**config.mk**
```make
export PLATFORM = ihp-sg13g2
export DESIGN_NAME = uart_txrx_param
export DESIGN_NICKNAME = d
export VERILOG_FILES = /design/src/rtl/uart_txrx_param.sv
export SDC_FILE = /design/constraint.sdc
export NUM_CORES = 1
export LEC_CHECK = 0
export BUFFER_PORTS_ARGS = -buffer_cell sg13g2_buf_2
export CORE_MARGIN = 20
export CORE_UTILIZATION = 55
export CTS_CLUSTER_DIAMETER = 30
export CTS_CLUSTER_SIZE = 7
export DETAILED_ROUTE_END_ITERATION = 6
export PLACE_DENSITY = 0.78
export SYNTH_ARGS = -nofsm -noshare
export SYNTH_HDL_FRONTEND = slang
export SYNTH_SLANG_ARGS = --single-unit
```
**constraint.sdc**
```tcl
create_clock -name clk -period 1.4 [get_ports clk]
set_input_delay 0.14 -clock clk [delete_from_list [all_inputs] [get_ports clk]]
set_output_delay 0.14 -clock clk [all_outputs]
set_load 0.05 [all_outputs]
```
**src/rtl/uart_txrx_param.sv**
```systemverilog
// Full-duplex UART. The TX bit timer restarts at each frame start. RX uses a free-running
// oversampling baud counter that is re-phased to within one rx_tick of the start edge.
module uart_txrx_param #(
    parameter int DATA_BITS  = 8,
    parameter int STOP_BITS  = 1,
    parameter int OVERSAMPLE = 16,
    parameter int DIV_0      = 27,
    parameter int DIV_1      = 14,
    parameter int DIV_2      = 7,
    parameter int DIV_3      = 2
) (
    input  logic                 clk,
    input  logic                 rst,
    input  logic [1:0]           baud_sel,
    input  logic [1:0]           parity_mode,
    input  logic                 loopback,
    input  logic [DATA_BITS-1:0] tx_byte,
    input  logic                 tx_enable,
    output logic                 TX_BUSSY,
    output logic                 TX_VALID,
    output logic                 tx_out,
    input  logic                 rx_in,
    output logic [DATA_BITS-1:0] rx_byte,
    output logic                 rx_valid,
    output logic                 rx_error,
    output logic                 rx_bussy
);
    localparam int TW = $clog2(OVERSAMPLE);
    localparam int BW = $clog2(DATA_BITS);
    localparam logic [TW-1:0] OS_LAST   = TW'(OVERSAMPLE - 1);
    localparam logic [TW-1:0] OS_MID    = TW'(OVERSAMPLE / 2 - 1);
    localparam logic [BW-1:0] BIT_LAST  = BW'(DATA_BITS - 1);
    localparam logic          STOP_LAST = 1'(STOP_BITS - 1);

    function automatic logic [15:0] div_of(input logic [1:0] sel);
        case (sel)
            2'd0:    return 16'(DIV_0);
            2'd1:    return 16'(DIV_1);
            2'd2:    return 16'(DIV_2);
            default: return 16'(DIV_3);
        endcase
    endfunction

    // ---------------- transmitter ----------------
    typedef enum logic [2:0] {TX_IDLE, TX_START, TX_DATA, TX_PARITY, TX_STOP} tx_state_t;
    tx_state_t            tx_state;
    logic [DATA_BITS-1:0] tx_shreg;
    logic                 tx_par_en, tx_par_bit, tx_line, tx_stop_idx, tx_bit_end;
    logic [15:0]          tx_div, tx_div_cnt;
    logic [TW-1:0]        tx_tick_cnt;
    logic [BW-1:0]        tx_bit_idx;

    assign tx_bit_end = (tx_div_cnt == tx_div - 16'd1) && (tx_tick_cnt == OS_LAST);
    assign tx_out     = tx_line | loopback;

    // Handshake: a request is taken on any edge where tx_enable=1 and TX_BUSSY=0,
    // including the cycle TX_VALID pulses; requests while TX_BUSSY=1 are dropped.
    always_ff @(posedge clk) begin
        if (rst) begin
            tx_state    <= TX_IDLE;
            tx_line     <= 1'b1;
            TX_BUSSY    <= 1'b0;
            TX_VALID    <= 1'b0;
            tx_shreg    <= '0;
            tx_par_en   <= 1'b0;
            tx_par_bit  <= 1'b0;
            tx_div      <= div_of(2'd0);
            tx_div_cnt  <= '0;
            tx_tick_cnt <= '0;
            tx_bit_idx  <= '0;
            tx_stop_idx <= 1'b0;
        end else begin
            TX_VALID <= 1'b0;
            if (tx_state != TX_IDLE) begin
                if (tx_div_cnt == tx_div - 16'd1) begin
                    tx_div_cnt  <= '0;
                    tx_tick_cnt <= (tx_tick_cnt == OS_LAST) ? '0 : tx_tick_cnt + 1'b1;
                end else begin
                    tx_div_cnt <= tx_div_cnt + 16'd1;
                end
            end
            case (tx_state)
                TX_IDLE: if (tx_enable) begin
                    tx_state    <= TX_START;
                    tx_line     <= 1'b0;
                    TX_BUSSY    <= 1'b1;
                    tx_shreg    <= tx_byte;
                    tx_par_en   <= (parity_mode == 2'b01) || (parity_mode == 2'b10);
                    tx_par_bit  <= (^tx_byte) ^ parity_mode[1];
                    tx_div      <= div_of(baud_sel);
                    tx_div_cnt  <= '0;
                    tx_tick_cnt <= '0;
                end
                TX_START: if (tx_bit_end) begin
                    tx_state   <= TX_DATA;
                    tx_line    <= tx_shreg[0];
                    tx_bit_idx <= '0;
                end
                TX_DATA: if (tx_bit_end) begin
                    if (tx_bit_idx == BIT_LAST) begin
                        tx_state    <= tx_par_en ? TX_PARITY : TX_STOP;
                        tx_line     <= tx_par_en ? tx_par_bit : 1'b1;
                        tx_stop_idx <= 1'b0;
                    end else begin
                        tx_shreg   <= tx_shreg >> 1;
                        tx_line    <= tx_shreg[1];
                        tx_bit_idx <= tx_bit_idx + 1'b1;
                    end
                end
                TX_PARITY: if (tx_bit_end) begin
                    tx_state <= TX_STOP;
                    tx_line  <= 1'b1;
                end
                TX_STOP: if (tx_bit_end) begin
                    if (tx_stop_idx == STOP_LAST) begin
                        tx_state <= TX_IDLE;
                        TX_BUSSY <= 1'b0;
                        TX_VALID <= 1'b1;
                    end else begin
                        tx_stop_idx <= 1'b1;
                    end
                end
                default: tx_state <= TX_IDLE;
            endcase
        end
    end

    // ---------------- receiver ----------------
    typedef enum logic [2:0] {RX_IDLE, RX_START, RX_DATA, RX_PARITY, RX_STOP} rx_state_t;
    rx_state_t            rx_state;
    logic                 rx_src, rx_s1, rx_s2, rx_s3, rx_fall, rx_tick, rx_sample;
    logic                 rx_par_en, rx_odd, rx_bad, rx_stop_idx;
    logic [15:0]          rx_div, rx_div_cnt;
    logic [TW-1:0]        rx_tick_cnt;
    logic [BW-1:0]        rx_bit_idx;
    logic [DATA_BITS-1:0] rx_shreg;

    assign rx_src    = loopback ? tx_line : rx_in;
    assign rx_fall   = rx_s3 & ~rx_s2;
    assign rx_tick   = rx_div_cnt >= rx_div - 16'd1;
    assign rx_sample = rx_tick && (rx_tick_cnt == ((rx_state == RX_START) ? OS_MID : OS_LAST));

    always_ff @(posedge clk) begin
        if (rst) begin
            rx_s1       <= 1'b1;
            rx_s2       <= 1'b1;
            rx_s3       <= 1'b1;
            rx_state    <= RX_IDLE;
            rx_div      <= div_of(2'd0);
            rx_div_cnt  <= '0;
            rx_tick_cnt <= '0;
            rx_bit_idx  <= '0;
            rx_shreg    <= '0;
            rx_par_en   <= 1'b0;
            rx_odd      <= 1'b0;
            rx_bad      <= 1'b0;
            rx_stop_idx <= 1'b0;
            rx_byte     <= '0;
            rx_valid    <= 1'b0;
            rx_error    <= 1'b0;
            rx_bussy    <= 1'b0;
        end else begin
            rx_s1      <= rx_src;
            rx_s2      <= rx_s1;
            rx_s3      <= rx_s2;
            rx_valid   <= 1'b0;
            rx_error   <= 1'b0;
            rx_div_cnt <= rx_tick ? '0 : rx_div_cnt + 16'd1;
            if (rx_state == RX_IDLE)
                rx_div <= div_of(baud_sel);
            else if (rx_tick)
                rx_tick_cnt <= rx_sample ? '0 : rx_tick_cnt + 1'b1;
            case (rx_state)
                // Edge-triggered arming: a line stuck low after a bad stop bit never restarts a frame.
                RX_IDLE: if (rx_fall) begin
                    rx_state    <= RX_START;
                    rx_bussy    <= 1'b1;
                    rx_tick_cnt <= '0;
                    rx_par_en   <= (parity_mode == 2'b01) || (parity_mode == 2'b10);
                    rx_odd      <= parity_mode[1];
                    rx_bad      <= 1'b0;
                    rx_stop_idx <= 1'b0;
                end
                RX_START: if (rx_sample) begin
                    if (rx_s2) begin
                        rx_state <= RX_IDLE;
                        rx_bussy <= 1'b0;
                    end else begin
                        rx_state   <= RX_DATA;
                        rx_bit_idx <= '0;
                    end
                end
                RX_DATA: if (rx_sample) begin
                    rx_shreg   <= {rx_s2, rx_shreg[DATA_BITS-1:1]};
                    rx_bit_idx <= rx_bit_idx + 1'b1;
                    if (rx_bit_idx == BIT_LAST)
                        rx_state <= rx_par_en ? RX_PARITY : RX_STOP;
                end
                RX_PARITY: if (rx_sample) begin
                    rx_bad   <= ((^rx_shreg) ^ rx_s2) != rx_odd;
                    rx_state <= RX_STOP;
                end
                RX_STOP: if (rx_sample) begin
                    if (rx_stop_idx == STOP_LAST) begin
                        rx_byte  <= rx_shreg;
                        rx_error <= rx_bad | ~rx_s2;
                        rx_valid <= ~(rx_bad | ~rx_s2);
                        rx_bussy <= 1'b0;
                        rx_state <= RX_IDLE;
                    end else begin
                        rx_bad      <= rx_bad | ~rx_s2;
                        rx_stop_idx <= 1'b1;
                    end
                end
                default: rx_state <= RX_IDLE;
            endcase
        end
    end
endmodule

```
==> results of run 1 <==
-- final cells by class --
cell class,count,area [µm²],share of cell area [%]
Tie cell,109,791,6.92
Sequential cell,98,4800,42.0
Multi-Input combinational cell,412,4210,36.8
Timing Repair Buffer,121,1020,8.88
Clock inverter,14,76.2,0.666
Inverter,27,151,1.32
Clock buffer,17,392,3.43
-- placed cells by master, fill, tap and decap left out, types with 3 or more instances in the layout --
cell and n:
sg13g2_and2_1 14, sg13g2_tiehi 98, sg13g2_nor3_1 24, sg13g2_xnor2_1 21
sg13g2_or4_1 4, sg13g2_or2_1 14, sg13g2_nand3_1 25, sg13g2_nand4_1 13
sg13g2_tielo 11, sg13g2_nor2_1 48, sg13g2_inv_1 39, sg13g2_a21o_1 8
sg13g2_buf_2 40, sg13g2_dfrbpq_1 97, sg13g2_a21oi_1 39, sg13g2_nand3b_1 4
sg13g2_o21ai_1 34, sg13g2_buf_8 19, sg13g2_nor2b_1 7, sg13g2_xor2_1 8
sg13g2_a221oi_1 18, sg13g2_nand2_1 54, sg13g2_nand2b_1 30, sg13g2_and3_1 3
sg13g2_a22oi_1 8, sg13g2_mux2_1 15, sg13g2_nor4_2 6, sg13g2_buf_1 76
sg13g2_nand2_2 3, sg13g2_nor3_2 3
-- flip-flops by register name, summed over array words and instances (netlist names), 3 cells and up --
register	flops
rx_bit_idx	3
tx_bit_idx	3
tx_tick_cnt	4
rx_div	4
tx_div_cnt	16
tx_shreg	8
rx_tick_cnt	4
rx_byte	8
rx_shreg	8
tx_div	4
rx_state	3
rx_div_cnt	16
tx_state	3
-- critical path: cells and delay by family, from the launching register on --
family                 cells  cell delay (ps)
AND/OR/NAND/NOR            2              250
flip-flops                 1              190
buffers and inverters      5              480
AO/OA/AOI/OAI              3              380
-- final timing paths --
path / to / slack [ps] / cells after the start
max: rx_byte[5] / -40 / 10
min: rx_odd / 30 / 3
max reg2reg: rx_byte[5] / -40 / 10
min reg2reg: rx_valid / 260 / 1
-- Yosys cell counts (all sizes together) --
cell    instances
a21o            8
a21oi          40
a221oi         18
a22oi           8
and2           14
and3            4
and4            3
buf            39
dfrbpq         98
inv            27
mux2           16
nand2          57
nand2b         30
nand3          25
nand3b          4
nand4          13
nor2           48
nor2b           7
nor3           27
nor4            7
o21ai          34
or2            14
or3             2
or4             4
tiehi           1
tielo           1
xnor2          21
xor2            8
-- per-stage QoR --
stage / util [%] / power, mW / hold slack [ps]
2_1_floorplan: - / 4.53 / 234
3_3_place_gp: 63.9 / 4.69 / 242
3_5_place_dp: 63.9 / 4.72 / 247
4_1_cts: 67.0 / 6.33 / 14.7
5_1_grt: 67.7 / 6.53 / 8.10
6_report: 67.7 / 6.31 / 25.2
-- layer usage --
layer	vias to the layer above	wire (µm)	global-route usage, %
Metal1	2384	-	-
Metal2	1953	8600	20.0
Metal3	112	6580	11.0
Metal4	2	612	0
Metal5	-	49	0
-- where the power goes --
group | internal (mW) | total [mW] | switching [mW]
Combinational | 0.257 | 0.691 | 0.434
Clock | 0.893 | 1.61 | 0.717
Sequential | 3.93 | 4.01 | 0.0786
Total | 5.08 | 6.31 | 1.23
-- cells by family after synthesis --
logic type                Yosys count  synth area share, %
AOI/OAI and AO/OA                 108                 11.7
and+or+nand+nor                   259                 24.5
xor gates and xnor gates           29                 4.39
muxes                              16                 3.05
DFF                                98                 50.1
other                               2                0.152
buffers and inverters              66                 6.08
-- repair_timing --
action                                  4_1_cts  5_1_grt
pin swaps                                     3       18
setup buffers                                 3        7
endpoints found under the hold margin         1        0
hold buffers                                  1        0
endpoints found under the setup margin        5       48
resized for setup                             1       14
==> impl_results.rst, run 1 <==
.. list-table::
   :header-rows: 1

   * - Metric
     - Value
   * - Worst Setup End Kind
     - flip-flop
   * - Synth Instances
     - 578
   * - Number of antenna violations at the first check in global routing
     - 0
   * - Delay of the slowest cell on the worst path
     - 190 ps
   * - Max capacitance violation total
     - 0
   * - Standard cell with the maximum stage delay on the critical path
     - sg13g2_dfrbpq_2
   * - Final-layout setup total negative slack
     - -55.3 ps
   * - Total congestion overflow after global routing
     - 0
   * - Average wire length per cell after detail routing
     - 19.9 µm
   * - Fill cell total of the finished layout
     - 859
   * - Leading post-synthesis cells by cell area
     - sg13g2_dfrbpq_1 (50%), sg13g2_nand2_1 (4.2%), sg13g2_a21oi_1 (3.8%), sg13g2_nor2_1 (3.6%), sg13g2_o21ai_1 (3.2%)
   * - Startpoint of the lowest-slack hold path
     - parity_mode[1]
   * - Total count of max-transition violations in the final report
     - 0
   * - Top fanout value on the critical path
     - 7
   * - Worst path setup slack after routing
     - -36.6 ps
   * - Endpoint required time on the critical path
     - 1610 ps
   * - Number of antenna cells inserted
     - 0
   * - Wire length of the first global-routing pass
     - 26.0 mm
   * - Cell variety after synth
     - 37
   * - RSZ-0062 raised after global routing
     - yes
   * - Arrival time of the worst setup path
     - 1650 ps
   * - Top cell type by total area after synthesis
     - sg13g2_dfrbpq_1
   * - Total via count after detailed routing
     - 4451
   * - Row count
     - 34
   * - Die boundary height
     - 172 µm
   * - Worst Setup Slack post-DPL
     - -25.5 ps
   * - Max-fanout violation count
     - 1
   * - Count of unresolved DRC violations after routing
     - 0
   * - Relative slew slack
     - 89.3%
   * - Pin count of the biggest net entering global routing
     - 17
   * - Inserted tap cell count
     - 0
   * - Signed area change from the synthesized netlist to the final layout
     - 19.4%
   * - TritonRoute pass-1 iters
     - 4
   * - Count of final setup violators
     - 4
   * - I/O Buffers
     - 30
   * - Die Width
     - 172 µm
   * - Placed wire-length estimate after detailed placement
     - 12.2 mm
   * - TritonCTS Sinks
     - 98
   * - CTS Root Cell
     - sg13g2_buf_4
   * - Area post-placement
     - 10800 µm²
   * - Flops & latches, synth
     - 98
   * - Non-filler cells, final
     - 798
   * - Post-synthesis cell area
     - 9580 µm²
   * - Post-route fraction of the period consumed by the critical path
     - 103%
   * - Final weighted congestion in routability-driven placement
     - 0.495
   * - ANT nets after route
     - 0
   * - First DRT Iteration DRCs
     - 246
   * - H-tree levels
     - 4
   * - Beginning of the worst register-to-register path
     - rx_div_cnt[2]
   * - Initial cell density of the core
     - 56.7%
   * - Vias in the first global route
     - 4402
   * - Global-route total usage across every layer
     - 7.49%
   * - Post-Synthesis Mean Instance Area
     - 16.6 µm²
   * - TritonCTS clock tree
     - done
   * - Fraction of layout cells with a size suffix above 1
     - 10.2%
   * - Number of CTS-inserted buffers
     - 17
   * - Num ports
     - 31
   * - Achievable clock frequency
     - 696 MHz
   * - Element type at the critical path start
     - flip-flop
   * - Type of the tightest min-delay check
     - primary input to flip-flop
   * - Routed via count divided by cell count
     - 5.58
   * - Area share of the leading cell type in the synthesized netlist
     - 50.1%
   * - Wire length reported by the detailed router
     - 15.8 mm
   * - Pwr dens
     - 552 nW/µm²
   * - Min Clock Period, post-route
     - 1440 ps
   * - Static Leak
     - 391 nW
   * - Setup Skew
     - 6.82 ps
   * - Status
     - finished with violations
   * - Ys Warns
     - 1
   * - Core box area
     - 16900 µm²
   * - Slew at the pin closest to its max-slew limit
     - 269 ps
   * - Worst-skew pair later-pin latency
     - 340 ps
   * - Fin nets
     - 803
   * - CP Cell Sequence
     - inv_2 > a221oi_1 > a221oi_1 > buf_2 > buf_8 > nor4_2 > buf_2 > buf_8 > nand2_1 > a21oi_2
   * - Final hold vios
     - 0
   * - Placed insts
     - 756
   * - Failing checks
     - max-fanout violations, negative setup slack
   * - Crit path launch
     - rx_div_cnt[2]
   * - Finished layout cell area
     - 11400 µm²
   * - Category of the most critical setup path
     - flip-flop to flip-flop
   * - Sequential area share after synthesis
     - 50.1%
   * - Largest voltage drop on the vdd net
     - 6.19 mV
   * - CTS clock-pin slew for the worst setup and hold paths
     - 40 ps
   * - CTS max path bufs
     - 2
   * - Die Area
     - 29600 µm²
No activity file was read; power rests on OpenSTA's default activity.
==> run 2, diff against run 1 <==
CORE_UTILIZATION = 25   (was 55)
PLACE_DENSITY = 0.43   (was 0.78)
==> run 2 against run 1 <==
  * The run ends with max-fanout violations unresolved
  * Power grew 16%
  * Clock skew shrank 1.7 ps
  * Sequential share of layout area shrank 2.2 points
  * Clock power grew 62%
  * Design area grew 5.6%
  * Register-to-register slack gained 60 ps
  * Via count shrank 2.5%
  * Routed wire length grew 8.0%
  * First-iteration DRC count shrank 40%
  * Flip-flop and latch count is the same
  * Count of clock-buffer cells in the layout is the same
==> impl_results.rst, run 2 (synthesized netlist as in run 1, its figures left out) <==
.. list-table::
   :header-rows: 1

   * - Metric
     - Value
   * - Vias in the first global route
     - 4571 (+3.8%)
   * - Post-route fraction of the period consumed by the critical path
     - 98.6% (-4.0 points)
   * - Count of unresolved DRC violations after routing
     - 0 (unchanged)
   * - Relative slew slack
     - 88.2% (-1.0 points)
   * - ANT nets after route
     - 0 (unchanged)
   * - TritonRoute pass-1 iters
     - 4 (unchanged)
   * - Timing endpoint of the critical path
     - rx_byte[1]
   * - Endpoint required time on the critical path
     - 1570 ps (-40 ps)
   * - Pin count of the biggest net entering global routing
     - 17 (unchanged)
   * - Average wire length per cell after detail routing
     - 20.9 µm (+5.4%)
   * - Highest-count cells in the layout ignoring fill and taps
     - sg13g2_tiehi (98), sg13g2_dfrbpq_1 (96), sg13g2_buf_1 (81)
   * - Number of antenna violations at the first check in global routing
     - 0 (unchanged)
   * - Placed insts
     - 767 (+1.5%)
   * - Largest registers in the final layout
     - rx_div_cnt: 16 flops, tx_div_cnt: 16 flops
   * - Cells on worst reg2reg path
     - 10 (unchanged)
   * - Inserted tap cell count
     - 0 (unchanged)
   * - Type of the tightest min-delay check
     - primary input to flip-flop
   * - Final weighted congestion in routability-driven placement
     - 0.486 (-1.9%)
   * - Total count of max-transition violations in the final report
     - 0 (unchanged)
   * - Static Leak
     - 1650 nW (+320%)
   * - Element type at the critical path start
     - flip-flop
   * - Placed wire-length estimate after detailed placement
     - 13.2 mm (+8.5%)
   * - Initial cell density of the core
     - 25.4% (-31 points)
   * - Area post-placement
     - 10900 µm² (+0.87%)
   * - Global-route total usage across every layer
     - 4.28% (-3.2 points)
   * - Endpoint of the worst register-to-register path
     - rx_byte[1]
   * - Die Area
     - 55600 µm² (+88%)
   * - TritonCTS clock tree
     - done
   * - Worst hold slack after final layout
     - 30.8 ps (+5.62 ps)
   * - Crit path launch
     - rx_div_cnt[6]
   * - Finished layout cell area
     - 12100 µm² (+5.6%)
   * - Number of antenna cells inserted
     - 0 (unchanged)
   * - CTS Root Cell
     - sg13g2_buf_8
   * - Wire length of the first global-routing pass
     - 27.6 mm (+6.2%)
   * - Routed via count divided by cell count
     - 5.30 (-4.9%)
   * - Largest voltage drop on the vdd net
     - 6.70 mV (+8.2%)
   * - Arrival time of the worst setup path
     - 1550 ps (-100 ps)
   * - Fin nets
     - 823 (+2.5%)
   * - Non-filler cells, final
     - 818 (+2.5%)
   * - Num ports
     - 31 (unchanged)
   * - Beginning of the worst register-to-register path
     - rx_div_cnt[6]
   * - Final hold vios
     - 0 (unchanged)
   * - CTS max path bufs
     - 2 (unchanged)
   * - Status
     - finished with violations
   * - Category of the most critical setup path
     - flip-flop to flip-flop
   * - Fraction of layout cells with a size suffix above 1
     - 12.6% (+2.4 points)
   * - Final design utilization
     - 32.1% (-36 points)
   * - Overall Power
     - 7.32 mW (+16%)
   * - Pwr dens
     - 606 nW/µm² (+9.9%)
   * - Slack of the worst reg-to-reg path
     - 20 ps (+60 ps)
   * - Total congestion overflow after global routing
     - 0 (unchanged)
   * - Slew at the pin closest to its max-slew limit
     - 295 ps (+25.8 ps)
   * - TritonCTS Sinks
     - 98 (unchanged)
   * - First DRT Iteration DRCs
     - 148 (-40%)
   * - Core box area
     - 37700 µm² (+120%)
   * - Most common cell after layout, fill and taps aside
     - sg13g2_tiehi
   * - Achievable clock frequency
     - 725 MHz (+4.1%)
   * - Worst-skew pair later-pin latency
     - 300 ps (-40 ps)
   * - Hold Crit Depth
     - 3 (unchanged)
   * - CTS clock-pin slew for the worst setup and hold paths
     - 30 ps (about the same)
   * - Max capacitance violation total
     - 0 (unchanged)
   * - Max-fanout violation count
     - 1 (unchanged)
   * - Wire length reported by the detailed router
     - 17.1 mm (+8.0%)
   * - Row count
     - 51 (+50%)
   * - Setup Skew
     - 5.17 ps (-1.65 ps)
   * - Worst Setup End Kind
     - flip-flop
   * - I/O Buffers
     - 30 (unchanged)
   * - Die Width
     - 236 µm (+37%)
   * - Signed area change from the synthesized netlist to the final layout
     - 26.1%
   * - H-tree levels
     - 4 (unchanged)
   * - Top fanout value on the critical path
     - 5 (-2)
   * - Total via count after detailed routing
     - 4339 (-2.5%)
   * - Hold-fix buffer count after cts
     - 0 (-1)
   * - Die boundary height
     - 236 µm (+37%)
   * - Min Clock Period, post-route
     - 1380 ps (-56.3 ps)
   * - Count of final setup violators
     - 0 (-4)
   * - Failing checks
     - max-fanout violations
   * - RSZ-0062 raised after global routing
     - yes
   * - Number of CTS-inserted buffers
     - 17 (unchanged)
## run 2: final cells by class
| cell class | count | area, µm² |
|---|---|---|
| clock buffers | 17 | 749 |
| clock inverters | 14 | 76.2 |
| fillers | 2514 | 25600 |
| inverters | 27 | 147 |
| multi-input cells | 412 | 4250 |
| flip-flops and latches | 98 | 4800 |
| tie cells | 109 | 791 |
| repair buffers | 141 | 1270 |
## run 2: routing by layer
| layer | share of wire [%] | GRT usage [%] | wire [µm] | vias up |
|---|---|---|---|---|
| Metal5 | 0 | 0 | 0 | - |
| Metal4 | 0.62 | 0 | 106 | 0 |
| Metal3 | 47 | 7.42 | 8100 | 29 |
| Metal2 | 52 | 9.94 | 8910 | 1879 |
| Metal1 | - | - | - | 2431 |
## run 2: per-stage QoR
step / setup TNS (ps) / setup slack [ps]
2_1_floorplan: 0 / 72.4
5_1_grt: -2250 / -126
6_report: 0 / 19.7
3_3_place_gp: -660 / -95.5
3_5_place_dp: -839 / -127
4_1_cts: -4.53 / -2.28
## run 2: report_power, final
part | switching (mW) | internal [mW]
sequential | 0.0730 | 3.94
combinational | 0.441 | 0.264
clock | 0.866 | 1.74
total | 1.38 | 5.94
## run 2: timing repair
action | CTS | global route
resized for setup | 5 | 30
gates cloned | 0 | 0
pin swaps | 4 | 38
setup buffers | 4 | 19
endpoints found under the hold margin | 0 | 0
setup endpoints to repair | 33 | 57
## run 2: how the worst min path moves through the flow
stage               startpoint  endpoint
floorplan               rx_bad  rx_valid
global route             rx_in     rx_s1
CTS                      rx_in     rx_s1
detailed placement      rx_bad  rx_valid
finish                   rx_in     rx_s1
global placement        rx_bad  rx_valid
## run 2: critical path, stage by stage, from the launching register on
cell and delay [ps]:
sg13g2_dfrbpq_1 170, sg13g2_nor4_2 160, sg13g2_nand4_1 160, sg13g2_a221oi_1 150, sg13g2_buf_2 140, sg13g2_buf_2 80, sg13g2_nor4_2 30, sg13g2_buf_2 120
sg13g2_buf_2 100, sg13g2_nand2b_1 80, sg13g2_a21oi_1 70
==> run 3, diff against run 2 <==
CTS_CLUSTER_SIZE = 8   (was 7)
PLACE_DENSITY = unset   (was 0.43)
==> run 3 against run 2 <==
  * The run still ends with max-fanout violations unresolved
  * Flip-flop and latch count did not move
  * Critical path depth fell by 1
  * Critical endpoint is now rx_shreg[1]
  * Via count rose by 0.39%
  * Largest cell class unchanged
  * First-iteration DRC count rose by 9.5%
  * Worst hold slack got worse by 7.7 ps
  * Routed wire length fell by 4.4%
  * Count of clock-buffer cells in the layout did not move
  * Setup slack improved by 25 ps
==> impl_results.rst, run 3 (synthesized netlist as in run 1, its figures left out) <==
.. list-table::
   :header-rows: 1

   * - Metric
     - Value
   * - Status
     - finished with violations
   * - Failing checks
     - max-fanout violations
   * - Beginning of the worst register-to-register path
     - rx_div_cnt[5]
   * - TritonRoute pass-1 iters
     - 4 (unchanged)
   * - Final-layout setup total negative slack
     - 0 ps (unchanged)
   * - Die boundary height
     - 236 µm (unchanged)
   * - Category of the most critical setup path
     - flip-flop to flip-flop
   * - Total count of max-transition violations in the final report
     - 0 (unchanged)
   * - Initial cell density of the core
     - 25.4% (unchanged)
   * - Highest-count cells in the layout ignoring fill and taps
     - sg13g2_tiehi (98), sg13g2_dfrbpq_1 (96), sg13g2_buf_1 (72)
   * - Fin nets
     - 806 (-2.1%)
   * - Signed area change from the synthesized netlist to the final layout
     - 24.6%
   * - Crit path launch
     - rx_div_cnt[5]
   * - Min Clock Period, post-route
     - 1360 ps (-25.1 ps)
   * - Achievable clock frequency
     - 738 MHz (+1.9%)
   * - GRT Metal2 Usage
     - 9.44% (-0.50 points)
   * - Slack of the worst reg-to-reg path
     - 40 ps (+30 ps)
   * - Most common cell after layout, fill and taps aside
     - sg13g2_tiehi
   * - Final hold vios
     - 0 (unchanged)
   * - Routed via count divided by cell count
     - 5.44 (+2.5%)
   * - Arrival time of the worst setup path
     - 1540 ps (about the same)
   * - Global routing's busiest layer
     - Metal2
   * - Endpoint required time on the critical path
     - 1590 ps (+20 ps)
   * - Wl on Metal2
     - 8.61 mm (-3.4%)
   * - Metal3 demand-to-capacity share in global routing
     - 6.77% (-0.65 points)
   * - Die Area
     - 55600 µm² (unchanged)
   * - Die Width
     - 236 µm (unchanged)
   * - Wire length reported by the detailed router
     - 16.4 mm (-4.4%)
   * - Top fanout value on the critical path
     - 8 (+3)
   * - Largest registers in the final layout
     - rx_div_cnt: 16 flops, tx_div_cnt: 16 flops
   * - Endpoint of the worst register-to-register path
     - rx_shreg[1]
   * - Inserted tap cell count
     - 0 (unchanged)
   * - Setup Skew
     - 5.63 ps (+0.468 ps)
   * - Relative slew slack
     - 86.2% (-2.1 points)
   * - Vias in the first global route
     - 4447 (-2.7%)
   * - First DRT Iteration DRCs
     - 162 (+9.5%)
   * - Worst hold slack after final layout
     - 23.1 ps (-7.67 ps)
   * - Worst-skew pair later-pin latency
     - 300 ps (about the same)
   * - ANT nets after route
     - 0 (unchanged)
   * - Global-route total usage across every layer
     - 3.99% (-0.29 points)
   * - TritonCTS Sinks
     - 98 (unchanged)
   * - Placed wire-length estimate after detailed placement
     - 12.3 mm (-6.9%)
   * - Number of antenna violations at the first check in global routing
     - 0 (unchanged)
   * - Number of CTS-inserted buffers
     - 17 (unchanged)
   * - Total congestion overflow after global routing
     - 0 (unchanged)
   * - Slew at the pin closest to its max-slew limit
     - 347 ps (+52.5 ps)
   * - Routed length on Metal3
     - 7.41 mm (-8.5%)
   * - Core box area
     - 37700 µm² (unchanged)
   * - CTS clock-pin slew for the worst setup and hold paths
     - 30 ps (about the same)
   * - Max capacitance violation total
     - 0 (unchanged)
   * - Num ports
     - 31 (unchanged)
   * - Overall Power
     - 7.31 mW (-0.23%)
   * - Global Route Metal4 Usage
     - 0% (unchanged)
   * - Post-route fraction of the period consumed by the critical path
     - 96.8% (-1.8 points)
   * - Row count
     - 51 (unchanged)
   * - Pin count of the biggest net entering global routing
     - 17 (unchanged)
   * - Fraction of layout cells with a size suffix above 1
     - 11.9% (-0.73 points)
   * - Hold-fix buffer count after cts
     - 0 (unchanged)
   * - Largest voltage drop on the vdd net
     - 14.3 mV (+110%)
   * - Pwr dens
     - 612 nW/µm² (+0.97%)
   * - Element type at the critical path start
     - flip-flop
   * - Max-fanout violation count
     - 1 (unchanged)
   * - Area post-placement
     - 10800 µm² (-0.70%)
   * - Timing endpoint of the critical path
     - rx_shreg[1]
   * - Count of final setup violators
     - 0 (unchanged)
   * - Average wire length per cell after detail routing
     - 20.4 µm (-2.4%)
   * - CTS Root Cell
     - sg13g2_buf_8
   * - RSZ-0062 raised after global routing
     - yes
   * - CTS max path bufs
     - 2 (unchanged)
   * - Total via count after detailed routing
     - 4356 (+0.39%)
   * - TritonCTS clock tree
     - done
   * - Worst Setup End Kind
     - flip-flop
   * - Wire length of the first global-routing pass
     - 26.0 mm (-5.7%)
   * - H-tree levels
     - 4 (unchanged)
   * - Static Leak
     - 1660 nW (+0.64%)
   * - Type of the tightest min-delay check
     - primary input to flip-flop
   * - Number of antenna cells inserted
     - 0 (unchanged)
   * - Length of routed Metal4 wiring
     - 307 µm (+190%)
   * - Final weighted congestion in routability-driven placement
     - 0.483 (-0.49%)
   * - Finished layout cell area
     - 11900 µm² (-1.2%)
   * - Count of unresolved DRC violations after routing
     - 0 (unchanged)
   * - Cells on worst reg2reg path
     - 9 (-1)
   * - I/O Buffers
     - 30 (unchanged)
## run 3: cell types whose count changed in the layout (fill, tap and decap cells not counted), sizes merged
cell and delta:
buf -17
## run 3: critical path, stage by stage, from the launching register on
cell             delay (ps)
sg13g2_dfrbpq_1         170
sg13g2_nor4_2           140
sg13g2_nand4_1          160
sg13g2_a221oi_1         200
sg13g2_buf_1            140
sg13g2_nor3_2            40
sg13g2_buf_2            100
sg13g2_buf_8             90
sg13g2_mux2_1           130
sg13g2_and2_1            80
## run 3: stage by stage
step	std cells	worst slack [ps]	util, %
finish	801	44.8	31.7
global route	801	-109	31.7
CTS	790	16.3	31.1
detailed placement	754	-72.1	28.7
global placement	754	-12.2	28.7
floorplan	685	72.4	-
## run 3: how the worst min path moves through the flow
stage | from | to | depth (start not counted)
after global routing | rst | tx_div_cnt[9] | 2
after global placement | rx_bad | rx_valid | 1
after detailed placement | rx_bad | rx_valid | 1
final | rst | tx_div_cnt[9] | 2
after CTS | rx_in | rx_s1 | 3
after floorplan | rx_bad | rx_valid | 1
## run 3: power breakdown
| group | switching, mW | total, mW | internal (mW) |
|---|---|---|---|
| sequential | 0.0749 | 4.01 | 3.94 |
| combinational | 0.431 | 0.688 | 0.257 |
| clock | 0.863 | 2.61 | 1.74 |
| total | 1.37 | 7.31 | 5.94 |
## run 3: cell type report
| class | instances | area [µm²] |
|---|---|---|
| Timing Repair Buffer | 124 | 1110 |
| Fill cell | 2500 | 25700 |
| Clock inverter | 14 | 76.2 |
| Inverter | 27 | 147 |
| Sequential cell | 98 | 4800 |
| Clock buffer | 17 | 749 |
| Tie cell | 109 | 791 |
| Multi-Input combinational cell | 412 | 4260 |
## run 3: metal layers
layer	share of wire, %	up-vias
Metal5	0.22	-
Metal1	-	2400
Metal3	45	82
Metal2	53	1869
Metal4	1.9	5
## run 3: repair_timing
| action | in CTS | in global routing |
|---|---|---|
| setup endpoints to repair | 18 | 55 |
| pin swaps | 2 | 33 |
| gates resized for setup | 3 | 26 |
| setup buffers | 5 | 12 |
